===== config.mk =====
export PLATFORM = asap7
export DESIGN_NAME = lf_addsub_pipe
export DESIGN_NICKNAME = d
export VERILOG_FILES = /design/src/rtl/lf_addsub_pipe.sv
export SDC_FILE = /design/constraint.sdc
export NUM_CORES = 1
export LEC_CHECK = 0
export BUFFER_PORTS_ARGS = -buffer_cell BUFx2_ASAP7_75t_R
export CORE_UTILIZATION = 35
export CORNER = BC
export DETAILED_ROUTE_END_ITERATION = 7
export HOLD_SLACK_MARGIN = 12.0
export PLACE_DENSITY = 0.61
export REMOVE_ABC_BUFFERS = 1
export SYNTH_ARGS = -nofsm -noshare
export SYNTH_HDL_FRONTEND = slang
export SYNTH_SLANG_ARGS = --single-unit

===== constraint.sdc =====
# times in ps, capacitances in fF
create_clock -name clk -period 210 [get_ports clk]
set_input_delay 21 -clock clk [delete_from_list [all_inputs] [get_ports clk]]
set_output_delay 21 -clock clk [all_outputs]
set_load 5 [all_outputs]

===== src/rtl/lf_addsub_pipe.sv =====
// lf_addsub_pipe: three-stage pipelined Ladner-Fischer adder/subtractor.
// S1 forms bitwise P/G (carry-in folded into bit 0) and the first half of the
// prefix levels, S2 finishes the tree into per-bit carries, S3 is the result
// register carrying sum, cout, overflow and zero.
//
// Handshake: a bundle moves across an interface when valid and ready are both
// 1 at a rising clock edge. Each stage loads when it is empty or when its
// current content moves on in the same cycle, so bubbles collapse while the
// output is stalled. in_ready is combinational from out_ready through those
// stage enables (no skid buffer); at most three bundles are held.
module lf_addsub_pipe #(
    parameter int WIDTH = 32
) (
    input  logic             clk,
    input  logic             rst,
    input  logic             in_valid,
    output logic             in_ready,
    input  logic [WIDTH-1:0] a,
    input  logic [WIDTH-1:0] b,
    input  logic             cin,
    input  logic             op_sub,
    output logic             out_valid,
    input  logic             out_ready,
    output logic [WIDTH-1:0] sum,
    output logic             cout,
    output logic             overflow,
    output logic             zero
);

    localparam int L  = $clog2(WIDTH);
    localparam int L1 = (L + 1) / 2;

    // One prefix level k: node i with bit k set absorbs the group ending just
    // below its own aligned 2^k block.
    function automatic logic [2*WIDTH-1:0] lf_level(input logic [WIDTH-1:0] pin,
                                                     input logic [WIDTH-1:0] gin,
                                                     input int k);
        logic [WIDTH-1:0] po;
        logic [WIDTH-1:0] go;
        logic [L-1:0]     jj;
        po = pin;
        go = gin;
        for (int i = 0; i < WIDTH; i++) begin
            if (((i >> k) & 1) == 1) begin
                jj    = L'(((i >> k) << k) - 1);
                po[i] = pin[i] & pin[jj];
                go[i] = gin[i] | (pin[i] & gin[jj]);
            end
        end
        return {po, go};
    endfunction

    // Stage state
    logic             s1_v, s2_v, s3_v;
    logic [WIDTH-1:0] s1_p, s1_pp, s1_gg;
    logic             s1_c0;
    logic [WIDTH-1:0] s2_p, s2_g;
    logic             s2_c0;

    // Stage enables
    logic s1_en, s2_en, s3_en;

    assign s3_en     = out_ready | ~s3_v;
    assign s2_en     = ~s2_v | s3_en;
    assign s1_en     = ~s1_v | s2_en;
    assign in_ready  = s1_en;
    assign out_valid = s3_v;

    // S1 combinational: operand conditioning, P/G, carry-in fold, first levels
    logic [WIDTH-1:0] bx, p_raw, g_fold, pp1, gg1;
    logic             c0;
    always_comb begin
        bx     = op_sub ? ~b : b;
        c0     = op_sub ? 1'b1 : cin;
        p_raw  = a ^ bx;
        g_fold = a & bx;
        g_fold[0] = g_fold[0] | (p_raw[0] & c0);
        pp1 = p_raw;
        gg1 = g_fold;
        for (int k = 0; k < L1; k++) begin
            {pp1, gg1} = lf_level(pp1, gg1, k);
        end
    end

    // S2 combinational: remaining prefix levels yield carry out of every bit
    logic [WIDTH-1:0] pp2, gg2;
    always_comb begin
        pp2 = s1_pp;
        gg2 = s1_gg;
        for (int k = L1; k < L; k++) begin
            {pp2, gg2} = lf_level(pp2, gg2, k);
        end
    end

    // S3 combinational: sum bits use carry into each bit (c0 for bit 0)
    logic [WIDTH-1:0] nxt_sum;
    always_comb begin
        nxt_sum = s2_p ^ {s2_g[WIDTH-2:0], s2_c0};
    end

    // Stage valid bits: the only reset-critical pipeline state
    always_ff @(posedge clk or posedge rst) begin
        if (rst) begin
            s1_v <= 1'b0;
            s2_v <= 1'b0;
            s3_v <= 1'b0;
        end else begin
            if (s1_en) s1_v <= in_valid;
            if (s2_en) s2_v <= s1_v;
            if (s3_en) s3_v <= s2_v;
        end
    end

    // S1/S2 data registers, loaded only when a valid bundle enters the stage
    always_ff @(posedge clk) begin
        if (s1_en && in_valid) begin
            s1_p  <= p_raw;
            s1_pp <= pp1;
            s1_gg <= gg1;
            s1_c0 <= c0;
        end
        if (s2_en && s1_v) begin
            s2_p  <= s1_p;
            s2_g  <= gg2;
            s2_c0 <= s1_c0;
        end
    end

    // Output register: reset to zero, held stable while stalled
    always_ff @(posedge clk or posedge rst) begin
        if (rst) begin
            sum      <= '0;
            cout     <= 1'b0;
            overflow <= 1'b0;
            zero     <= 1'b0;
        end else if (s3_en && s2_v) begin
            sum      <= nxt_sum;
            cout     <= s2_g[WIDTH-1];
            overflow <= s2_g[WIDTH-2] ^ s2_g[WIDTH-1];
            zero     <= (nxt_sum == '0);
        end
    end

endmodule


Yosys cells after proc, flatten, opt, wreduce, memory -nomap -nowiden
Index checks and enable logic that the tools add are counted.
{ "word_totals": {"word_cells": 249, "out_inout_bits": 37, "register_bits": 200, "in_bits": 70} }
{ "op_classes": {"n_bitwise": 229, "n_reduce_logical": 4, "n_mux": 2} }
{ "ops": {"columns": ["op", "n"], "rows": [
  ["bitwise AND 1 bit", 137],
  ["bitwise OR 1 bit", 84],
  ["XOR 32 bit", 2],
  ["bitwise AND 32 bit", 1],
  ["zero test 32 bit", 1],
  ["2-to-1 mux 32 bit", 1],
  ["inverter 32 bit", 1],
  ["logical AND 1 bit", 3],
  ["inverter 1 bit", 3],
  ["2-to-1 mux 1 bit", 1],
  ["XOR 1 bit", 1]
]} }

Longest topological paths before layout
Gate-level depths: netlist (run 1).
{ "depth": {"depth_word": 11, "depth_mapped": 9, "ltp_nobuf": 7} }

Least setup slack after synthesis (run 1)
OpenSTA, ideal clock, no wires.
{ "synth_timing": {"kind": "reg-to-reg", "from": "register s2_p[30]", "to": "register zero", "slack_ps": 3.8, "t_required_ps": 194.7, "stages_incl_launch_ff": 7, "arrival_ps": 190.9, "path_buffers": 0, "setup_ps": 15.3, "period_less_slack_ps": 206.2, "path_cell_list": "DFFHQNx1 XOR2x2 OR4x1 OR5x1 OR5x1 OR5x1 OAI21x1"} }
{ "synth_via": {"elab_chain_len": 2} }
{ "synth_rtl": {"columns": ["element", "line", "rtl"], "rows": [
  ["start: declaration", "57", "logic [WIDTH-1:0] s2_p, s2_g;"],
  ["start signal: assignment", "123", "s2_p <= s1_p;"],
  ["XOR 32 bit", "98", "nxt_sum = s2_p ^ {s2_g[WIDTH-2:0], s2_c0};"],
  ["zero test 32 bit", "140", "zero <= (nxt_sum == '0);"],
  ["end signal: assignment", "140", null],
  ["end: declaration", "27", "output logic zero"]
]} }
Every way passes these cells.
A chain may end at the register's enable or synchronous reset.

Worst setup path after layout (run 1)
{ "layout_timing": {"from": "register s1_v", "to": "register s1_gg[20]"} }
{ "layout_via": {"elab_chain_len": 3} }
{ "layout_rtl": {"columns": ["element", "line", "rtl"], "rows": [
  ["start: declaration", "54", "logic s1_v, s2_v, s3_v;"],
  ["start signal: assignment", "108", "if (s1_en) s1_v <= in_valid;"],
  ["inverter 1 bit", "65", "assign s1_en = ~s1_v | s2_en;"],
  ["bitwise OR 1 bit", "65", null],
  ["logical AND 1 bit", "116", "if (s1_en && in_valid) begin"],
  ["end signal: assignment", "119", "s1_gg <= gg1;"],
  ["end: declaration", "55", "logic [WIDTH-1:0] s1_p, s1_pp, s1_gg;"]
]} }
Every way passes these cells.

==> results of run 1 <==
worst reg2reg max path: stages (launching register included):
cell and delay (ps):
DFFASRHQNx1 44, OR4x1 36, AND2x4 26, BUFx3 28, AND3x1 21, AO21x1 15, AO221x1 21, BUFx2 13
kinds of logic (layout without fill, tap and decap cells):
| group | Yosys count | in the layout |
|---|---|---|
| adder cells (fa/ha/maj) | 6 | 6 |
| flip-flops | 189 | 189 |
| other | 1 | 38 |
| buffers and inverters | 152 | 411 |
| AND/OR/NAND/NOR | 246 | 246 |
| XOR/XNOR | 105 | 105 |
| AO/OA/AOI/OAI | 299 | 299 |
registers in the layout (all words and copies together), names as in the netlist:
register   cells
cout           1
out_valid      1
overflow       1
s1_c0          1
s1_gg         32
s1_p          28
s1_pp         25
s1_v           1
s2_c0          1
s2_g          32
s2_p          32
s2_v           1
sum           32
zero           1
repair_timing:
item | 4_1_cts | 5_1_grt
hold buffers | 109 | 5
pin swaps | 3 | 7
setup buffers | 1 | 2
endpoints found under the setup margin | 2 | 4
resized for setup | 0 | 4
endpoints found under the hold margin | 119 | 6
worst max-delay path by stage:
stage | start | endpoint | slack [ps] | depth (start not counted)
floorplan | s2_v$_DFFE_PP0P_ | s2_g[15]$_DFFE_PP_ | -219 | 4
global placement | s2_p[22]$_DFFE_PP_ | zero$_DFFE_PP0P_ | 0.4 | 6
detailed placement | s2_g[21]$_DFFE_PP_ | zero$_DFFE_PP0P_ | -1 | 6
CTS | s2_g[21]$_DFFE_PP_ | zero$_DFFE_PP0P_ | -0.04 | 6
global route | s1_v$_DFFE_PP0P_ | s1_gg[20]$_DFFE_PP_ | -2 | 7
finish | s1_v$_DFFE_PP0P_ | s1_gg[20]$_DFFE_PP_ | 3 | 7
power by group:
group | switching (mW) | leakage [nW] | internal [mW] | total [mW]
registers | 0.216 | 27.5 | 1.92 | 2.13
logic | 0.918 | 70.6 | 1.01 | 1.93
clock network | 0.557 | 5.94 | 0.755 | 1.31
area by class of cell:
cell class,instances,area [um^2],area share (%)
Tap cell,146,4.26,2.51
Clock inverter,9,1.59,0.938
Tie cell,38,1.66,0.981
Clock buffer,23,5.31,3.13
Multi-Input combinational cell,656,71.6,42.3
Sequential cell,189,58.4,34.5
Inverter,99,4.36,2.57
Timing Repair Buffer,280,22.2,13.1
per-layer routing:
metal,vias to the layer above,global-route usage [%]
M4,64,1.66
M2,5209,17.6
M6,0,0
M5,0,1.69
M3,356,13.8
M7,-,0
M1,3868,-
synthesized netlist by cell type, types with 6 or more instances:
| cell type | instances | area, um^2 |
|---|---|---|
| BUFx3 | 15 | 1.31 |
| AO21x1 | 93 | 8.14 |
| OAI21x1 | 21 | 2.45 |
| AND3x1 | 30 | 2.62 |
| DFFHQNx1 | 151 | 44.0 |
| OA21x2 | 71 | 7.25 |
| XOR2x2 | 72 | 11.5 |
| NAND2x1 | 34 | 2.97 |
| OR2x2 | 13 | 1.14 |
| NOR2x1 | 39 | 3.41 |
| MAJx2 | 6 | 0.787 |
| OA211x2 | 23 | 2.68 |
| INVx1 | 98 | 4.29 |
| OR3x1 | 43 | 3.76 |
| AOI21x1 | 59 | 6.88 |
| AND2x2 | 71 | 6.21 |
| DFFASRHQNx1 | 38 | 14.4 |
| BUFx2 | 33 | 2.41 |
| AO221x1 | 16 | 2.33 |
| XNOR2x2 | 33 | 5.29 |
stage by stage:
step | hold WS [ps] | area [um^2] | std cells | util (%)
floorplan | 20.9 | 136 | 982 | -
global placement | 34.4 | 154 | 1291 | 39.3
detailed placement | 34.7 | 154 | 1291 | 39.3
CTS | 12.0 | 169 | 1433 | 43.1
global route | 12.1 | 169 | 1440 | 43.3
finish | 14.1 | 169 | 1440 | 43.3
layout by cell type (no fill, tap or decap), types with 3 or more instances in the layout:
master,instances
AND2x2,71
AND3x1,30
AND4x1,4
AO21x1,92
AO221x1,16
AO22x1,5
AO32x1,5
AOI21x1,59
BUFx10,16
BUFx2,220
BUFx24,4
BUFx3,45
BUFx6f,15
DFFASRHQNx1,38
DFFHQNx1,151
INVx1,98
INVx3,3
INVx6,3
MAJx2,6
NAND2x1,33
NOR2x1,39
OA211x2,23
OA21x2,71
OAI21x1,21
OAI22x1,3
OR2x2,13
OR3x1,43
OR4x1,5
OR5x1,5
TIEHIx1,38
XNOR2x2,33
XOR2x2,72
==> flow_metrics.tcl, run 1 <==
set metrics [dict create \
    via_count 9497 \
    wl_m4_um 178 \
    port_buffers 106 \
    ys.flop_type "DFFHQNx1" \
    syn2layout_area_growth_pct 22.1 \
    place_ws_ps -1.00 \
    worstSetupStartpointType "flip-flop" \
    rsz0062_at_grt "true" \
    dp_hpwl_um 2120 \
    ys_warn_count 1 \
    hold_depth 5 \
    crit_fanout 14 \
    grt_use_total_pct 7.13 \
    start_util_pct 35.4 \
    fin_skew_ps 5.19 \
    cp_slowest_cell "DFFASRHQNx1" \
    tns_ps 0 \
    synthSimpleGateAreaFrac_pct 15.8 \
    hold_viol 0 \
    rows 73 \
    relSlewSlack_pct 68.8 \
    fin_ws_ps 2.77 \
    die_area_um2 480 \
    diodes 0 \
    drive_above_1_share_pct 47.0 \
    ir_drop_mv 11.2 \
    path_cells "OR4x1 -> AND2x4 -> BUFx3 -> AND3x1 -> AO21x1 -> AO221x1 -> BUFx2" \
    fill_cells 1964 \
    setup_viol 0 \
    reg2reg_to "s1_gg[20]$_DFFE_PP_" \
    power.density_mw_per_mm2 31700 \
    tightest_slew_ps 99.9 \
    die_w_um 21.9 \
    hold_end "s1_pp[26]$_DFFE_PP_" \
    async_flop_share_pct 20.1 \
    required_ps 270 \
    die_h_um 21.9 \
    syn_area_um2 139 \
    seq_area_frac_synth_pct 42.1 \
    m3WireLength_um 1320 \
    fmax_mhz 4830 \
    m2Wirelength_um 1230 \
    crit_buf_inv 2 \
    synth_xor_area_share_pct 12.1 \
    drtPass1Iterations 4 \
    crit_family "simple AND/OR/NAND/NOR gates" \
    grt_pass1_wl_um 4480 \
    globalplace.congestion 0.549 \
    hold_path_class "in2reg" \
    rr_worst_depth 7 \
    syn_inst 998 \
    syn_area_per_cell_um2 0.139 \
    grt_pass1_vias 9084 \
    path_clk_slew_ps 15 \
    grt_max_degree 39 \
    first_iter_violations 187 \
    r2r_slack_ps 3 \
    path_class "reg2reg" \
    design.core.area_um2 392 \
    wl_per_cell_um 1.93 \
    status "finished clean" \
    drv_cap 0 \
    htreeDepth 4 \
    clock-sinks 189 \
    arrival_ps 267 \
    vias_per_cell 6.60 \
    overflow 0 \
    period_needed_ps 207 \
    ant_nets 0 \
    ios 107 \
    total_power_mw 5.37 \
    synth_compound_area_share_pct 23.1 \
    p_leak_nw 104 \
    max_stage_delay_ps 44 \
    r2r_start "s1_v$_DFFE_PP0P_" \
    nNetsFinal 1351 \
    hold_path_startpoint "b[26]" \
    ys_types 35 \
    cts_max_path_buffers 2 \
    cts_root_buf "BUFx4" \
    drc 0 \
    wl_um 2780 \
    yosys.area_share.adder_pct 0.567 \
    fin_crit_sh_pct 98.7 \
    synth-seq-cells 189 \
    numCtsBuffers 17 \
    synth_comb_area_leader "compound AO/OA/AOI/OAI gates" \
    clock_latency_ps 64 \
    critPathCaptureType "flip-flop" \
    cts_tree "done" \
    finalMaxSlewViolations 0 \
    top_layer "M5" \
]
No activity file was read; power rests on OpenSTA's default activity.
==> run 2: changes to the inputs <==
- BUFFER_PORTS_ARGS: -buffer_cell BUFx2_ASAP7_75t_R -> -buffer_cell BUFx4_ASAP7_75t_R
==> flow_metrics.tcl, run 2 (synthesis results as in run 1) <==
set metrics [dict create \
    wl_per_cell_um 1.96 \
    critPathCaptureType "flip-flop" \
    fill_cells 1966 \
    fmax_mhz 4810 \
    ios 107 \
    cts_root_buf "BUFx4" \
    dp.cells 1298 \
    layout_common_cells "DFFHQNx1, BUFx4, BUFx2" \
    fin_crit_sh_pct 99.0 \
    total_power_mw 5.31 \
    die_h_um 21.9 \
    numCtsBuffers 17 \
    worstSetupStartpointType "flip-flop" \
    relSlewSlack_pct 78.2 \
    hold_end "s1_p[27]$_DFFE_PP_" \
    first_iter_violations 173 \
    design.core.area_um2 392 \
    clock_latency_ps 65 \
    ir_drop_mv 9.59 \
    hold_path_class "in2reg" \
    r2r_slack_ps 2 \
    nNetsFinal 1349 \
    period_needed_ps 208 \
    status "finished clean" \
    p_int_mw 3.62 \
    path_class "reg2reg" \
    grt_pass1_vias 8899 \
    cts_max_path_buffers 2 \
    ant_nets 0 \
    grt_use_total_pct 7.14 \
    vias_per_cell 6.60 \
    path_clk_slew_ps 15 \
    swShare_pct 31.8 \
    p_leak_nw 107 \
    hold_path_startpoint "b[27]" \
    grt_pass1_wl_um 4440 \
    p_switching_mw 1.69 \
    clock-sinks 189 \
    reg2reg_to "zero$_DFFE_PP0P_" \
    m3WireLength_um 1340 \
    clkPwrFrac_pct 21.8 \
    regArea_um2 58.4 \
    cts_tree "done" \
    instances_no_fill 1438 \
    r2r_start "s2_g[18]$_DFFE_PP_" \
    dp_hpwl_um 2140 \
    final_common_cell "DFFHQNx1" \
    power.density_mw_per_mm2 30900 \
    rows 73 \
    required_ps 257 \
    syn2layout_area_growth_pct 23.7 \
    port_buffers 106 \
    comb_power_share_pct 38.1 \
    htreeDepth 4 \
    hold_viol 0 \
    hold_depth 5 \
    die_w_um 21.9 \
    drive_above_1_share_pct 47.0 \
    wl_m4_um 181 \
    p_seq_share_pct 40.1 \
    arrival_ps 255 \
    finalMaxSlewViolations 0 \
    diodes 0 \
    globalplace.congestion 0.549 \
    multi_input_area_um2 71.8 \
    tightest_slew_ps 69.8 \
    drtPass1Iterations 4 \
    m2Wirelength_um 1230 \
    start_util_pct 35.4 \
    grt_max_degree 36 \
    wl_um 2820 \
    crit_fanout 2 \
    fin_skew_ps 5.74 \
    via_count 9493 \
    setup_viol 0 \
    rr_worst_depth 6 \
    drv_cap 0 \
    overflow 0 \
    die_area_um2 480 \
    drc 0 \
]
-- run 2: changes by cell type in the layout (fill, tap and decap cells not counted), moves of 2 or more --
cell    delta
BUFx24     -3
BUFx2    -121
BUFx4    +105
BUFx3     +12
INVx3      +2
-- run 2: what timing repair did --
| item | in CTS | in global routing |
|---|---|---|
| setup buffers | 3 | 5 |
| cloned | 0 | 1 |
| endpoints found under the setup margin | 2 | 12 |
| pin swaps | 3 | 6 |
| hold buffers | 99 | 0 |
| gates resized for setup | 2 | 4 |
| endpoints found under the hold margin | 91 | 0 |
-- run 2: metal layers --
layer	GRT usage, %	part of all wire (%)	vias up
M7	0	0	-
M6	0	0	0
M5	1.57	2.3	0
M4	1.60	6.4	67
M3	14.0	48	367
M2	17.6	44	5194
M1	-	-	3865
-- run 2: final cells by class --
type                    count  share of cell area [%]
well taps                 146                    2.48
inverters                  99                    2.54
clock buffers              20                    2.42
clock inverters            12                    1.08
multi-input cells         657                    41.8
flip-flops and latches    189                    34.0
tie cells                  38                   0.968
repair buffers            277                    14.7
-- run 2: per-stage QoR --
step / setup WS (ps) / hold WS [ps] / setup TNS [ps] / utilization (%) / cell area [um^2]
after CTS: 0.177 / 12.8 / 0 / 43.7 / 171
after detailed placement: -4.33 / 34.4 / -12.2 / 40.2 / 158
after global placement: -2.43 / 34.2 / -4.24 / 40.2 / 158
final: 2.19 / 15.4 / 0 / 43.8 / 172
after floorplan: -219 / 20.9 / -23317 / - / 136
after global routing: -0.663 / 12.6 / -0.892 / 43.8 / 172
-- run 2: critical path: stages, from the launching register on --
cell      delay (ps)
DFFHQNx1          41
XOR2x2            25
OR4x1             25
OR5x1             28
OR5x1             33
OR5x1             32
OAI21x1            7
-- run 2: worst max path at each step --
stage	startpoint	to	slack [ps]	depth (start not counted)
floorplan	s2_v$_DFFE_PP0P_	s2_g[15]$_DFFE_PP_	-219	4
global placement	op_sub	s1_pp[15]$_DFFE_PP_	-2	9
detailed placement	op_sub	s1_pp[15]$_DFFE_PP_	-4	9
CTS	s2_g[18]$_DFFE_PP_	zero$_DFFE_PP0P_	0.2	6
global route	s2_v$_DFFE_PP0P_	s1_gg[29]$_DFFE_PP_	-0.7	7
finish	s2_g[18]$_DFFE_PP_	zero$_DFFE_PP0P_	2	6
-- run 2: power groups by stage --
stage	Sequential [mW]	Combinational (mW)	Clock, mW
2_1_floorplan	2.17	1.43	0
6_report	2.13	2.03	1.16
3_3_place_gp	2.17	1.96	0
4_1_cts	2.14	2.02	1.17
3_5_place_dp	2.18	1.96	0
5_1_grt	2.15	2.11	1.21
==> run 3: changes to the inputs <==
- CORE_UTILIZATION: 35 -> 54
- PLACE_DENSITY: 0.61 -> 0.83
- clock period: 210 -> 220 ps (I/O delays scaled with it)
==> flow_metrics.tcl, run 3 (synthesis results as in run 1) <==
set metrics [dict create \
    period_needed_ps 218 \
    r2r_start "s2_g[18]$_DFFE_PP_" \
    path_clk_slew_ps 16 \
    drc 0 \
    numCtsBuffers 17 \
    rows 59 \
    die_w_um 18.0 \
    r2r_slack_ps 2 \
    syn2layout_area_growth_pct 20.8 \
    cts_max_path_buffers 2 \
    start_util_pct 54.5 \
    grt_use_total_pct 9.73 \
    power.density_mw_per_mm2 31200 \
    m2Wirelength_um 984 \
    status "finished clean" \
    tightest_slew_ps 89.6 \
    first_iter_violations 211 \
    critPathCaptureType "flip-flop" \
    drv_cap 0 \
    rsz0062_at_grt "false" \
    clock_latency_ps 64 \
    relSlewSlack_pct 72.0 \
    wl_um 2580 \
    finalMaxSlewViolations 0 \
    drive_above_1_share_pct 45.1 \
    path_class "reg2reg" \
    nNetsFinal 1304 \
    fmax_mhz 4590 \
    fin_ws_ps 2.17 \
    final_common_cell "DFFHQNx1" \
    globalplace.congestion 0.560 \
    diodes 0 \
    ios 107 \
    hold_path_class "in2reg" \
    worstSetupStartpointType "flip-flop" \
    hold_viol 0 \
    overflow 0 \
    die_h_um 18.0 \
    cts_tree "done" \
    setup.worst_path.start "s2_g[18]$_DFFE_PP_" \
    ant_nets 0 \
    stdcell_area_um2 168 \
    fin_skew_ps 4.56 \
    grt_pass1_wl_um 4200 \
    required_ps 268 \
    clock-sinks 189 \
    design.core.area_um2 255 \
    wl_per_cell_um 1.89 \
    drtPass1Iterations 4 \
    place_ws_ps 2.80 \
    ir_drop_mv 17.5 \
    rr_worst_depth 6 \
    port_buffers 106 \
    grt_pass1_vias 8819 \
    dp_hpwl_um 1910 \
    wl_m4_um 250 \
    setup_viol 0 \
    endpoint "zero$_DFFE_PP0P_" \
    grt_max_degree 39 \
    die_area_um2 325 \
    m3WireLength_um 1280 \
    vias_per_cell 6.91 \
    reg2reg_to "zero$_DFFE_PP0P_" \
    crit_fanout 2 \
    fin_crit_sh_pct 99.0 \
    via_count 9433 \
    post_dp_cell_area_um2 154 \
    arrival_ps 266 \
    p_leak_nw 106 \
    hold_path_startpoint "b[21]" \
    cts_root_buf "BUFx4" \
    layout_common_cells "DFFHQNx1, BUFx4, INVx1" \
    htreeDepth 4 \
]
==> run 3: cell types whose count changed in the layout (fill, tap and decap cells not counted), moves of 2 or more <==
cell,previous run,this run
INVx3,5,3
BUFx6f,14,11
CKINVDCx6p67,2,0
BUFx2,99,85
BUFx3,57,32
BUFx24,1,5
==> run 3: per-stage QoR <==
| step | hold WS, ps | utilization [%] | TNS, ps | power, mW | std cells |
|---|---|---|---|---|---|
| 2_1_floorplan | 21.9 | - | -21467 | 3.44 | 982 |
| 3_3_place_gp | 34.4 | 60.5 | 0 | 3.86 | 1242 |
| 3_5_place_dp | 34.7 | 60.5 | 0 | 3.88 | 1242 |
| 4_1_cts | 12.1 | 65.5 | 0 | 5.23 | 1354 |
| 5_1_grt | 11.9 | 65.9 | 0 | 5.36 | 1365 |
| 6_report | 11.5 | 65.9 | 0 | 5.24 | 1365 |
==> run 3: repair_timing <==
item | in CTS | in global routing
pin swaps | 0 | 1
setup buffers | 2 | 5
gates resized for setup | 1 | 3
hold buffers | 78 | 6
endpoints found under the setup margin | 1 | 2
cloned | 0 | 0
hold endpoints to repair | 110 | 6
==> run 3: where the power goes <==
| part | internal, mW | switching (mW) |
|---|---|---|
| clock | 0.828 | 0.510 |
| sequential | 1.83 | 0.216 |
| combinational | 1.00 | 0.851 |
| total | 3.66 | 1.58 |
==> run 3: worst min path at each step <==
stage                               endpoint  slack [ps]  cells after the start
final                     s1_p[21]$_DFFE_PP_          12                      4
after global routing       s1_p[7]$_DFFE_PP_          12                      4
after CTS                 s1_p[21]$_DFFE_PP_          12                      4
after detailed placement  s1_gg[3]$_DFFE_PP_          35                      1
after global placement    s1_gg[3]$_DFFE_PP_          34                      1
after floorplan             s1_v$_DFFE_PP0P_          22                      2
==> run 3: cell type report <==
type	count	area (um^2)
fill	1202	86.9
multi-input combinational	656	71.6
sequential	189	58.4
timing repair buffer	233	21.4
clock buffer	26	6.21
inverter	99	4.36
tap	118	3.44
tie	38	1.66
clock inverter	6	0.598
==> run 3: metal layers <==
| layer | part of all wire [%] | GRT usage (%) |
|---|---|---|
| M2 | 38 | 23.4 |
| M3 | 50 | 19.7 |
| M4 | 9.7 | 2.29 |
| M5 | 2.4 | 2.17 |
| M6 | 0 | 0 |
| M7 | 0 | 0 |
==> run 3: worst max-delay path, stage by stage (launching register included) <==
cell and delay, ps:
DFFHQNx1 42, XOR2x2 26, OR4x1 24, OR5x1 34
OR5x1 33, OR5x1 35, OAI21x1 7
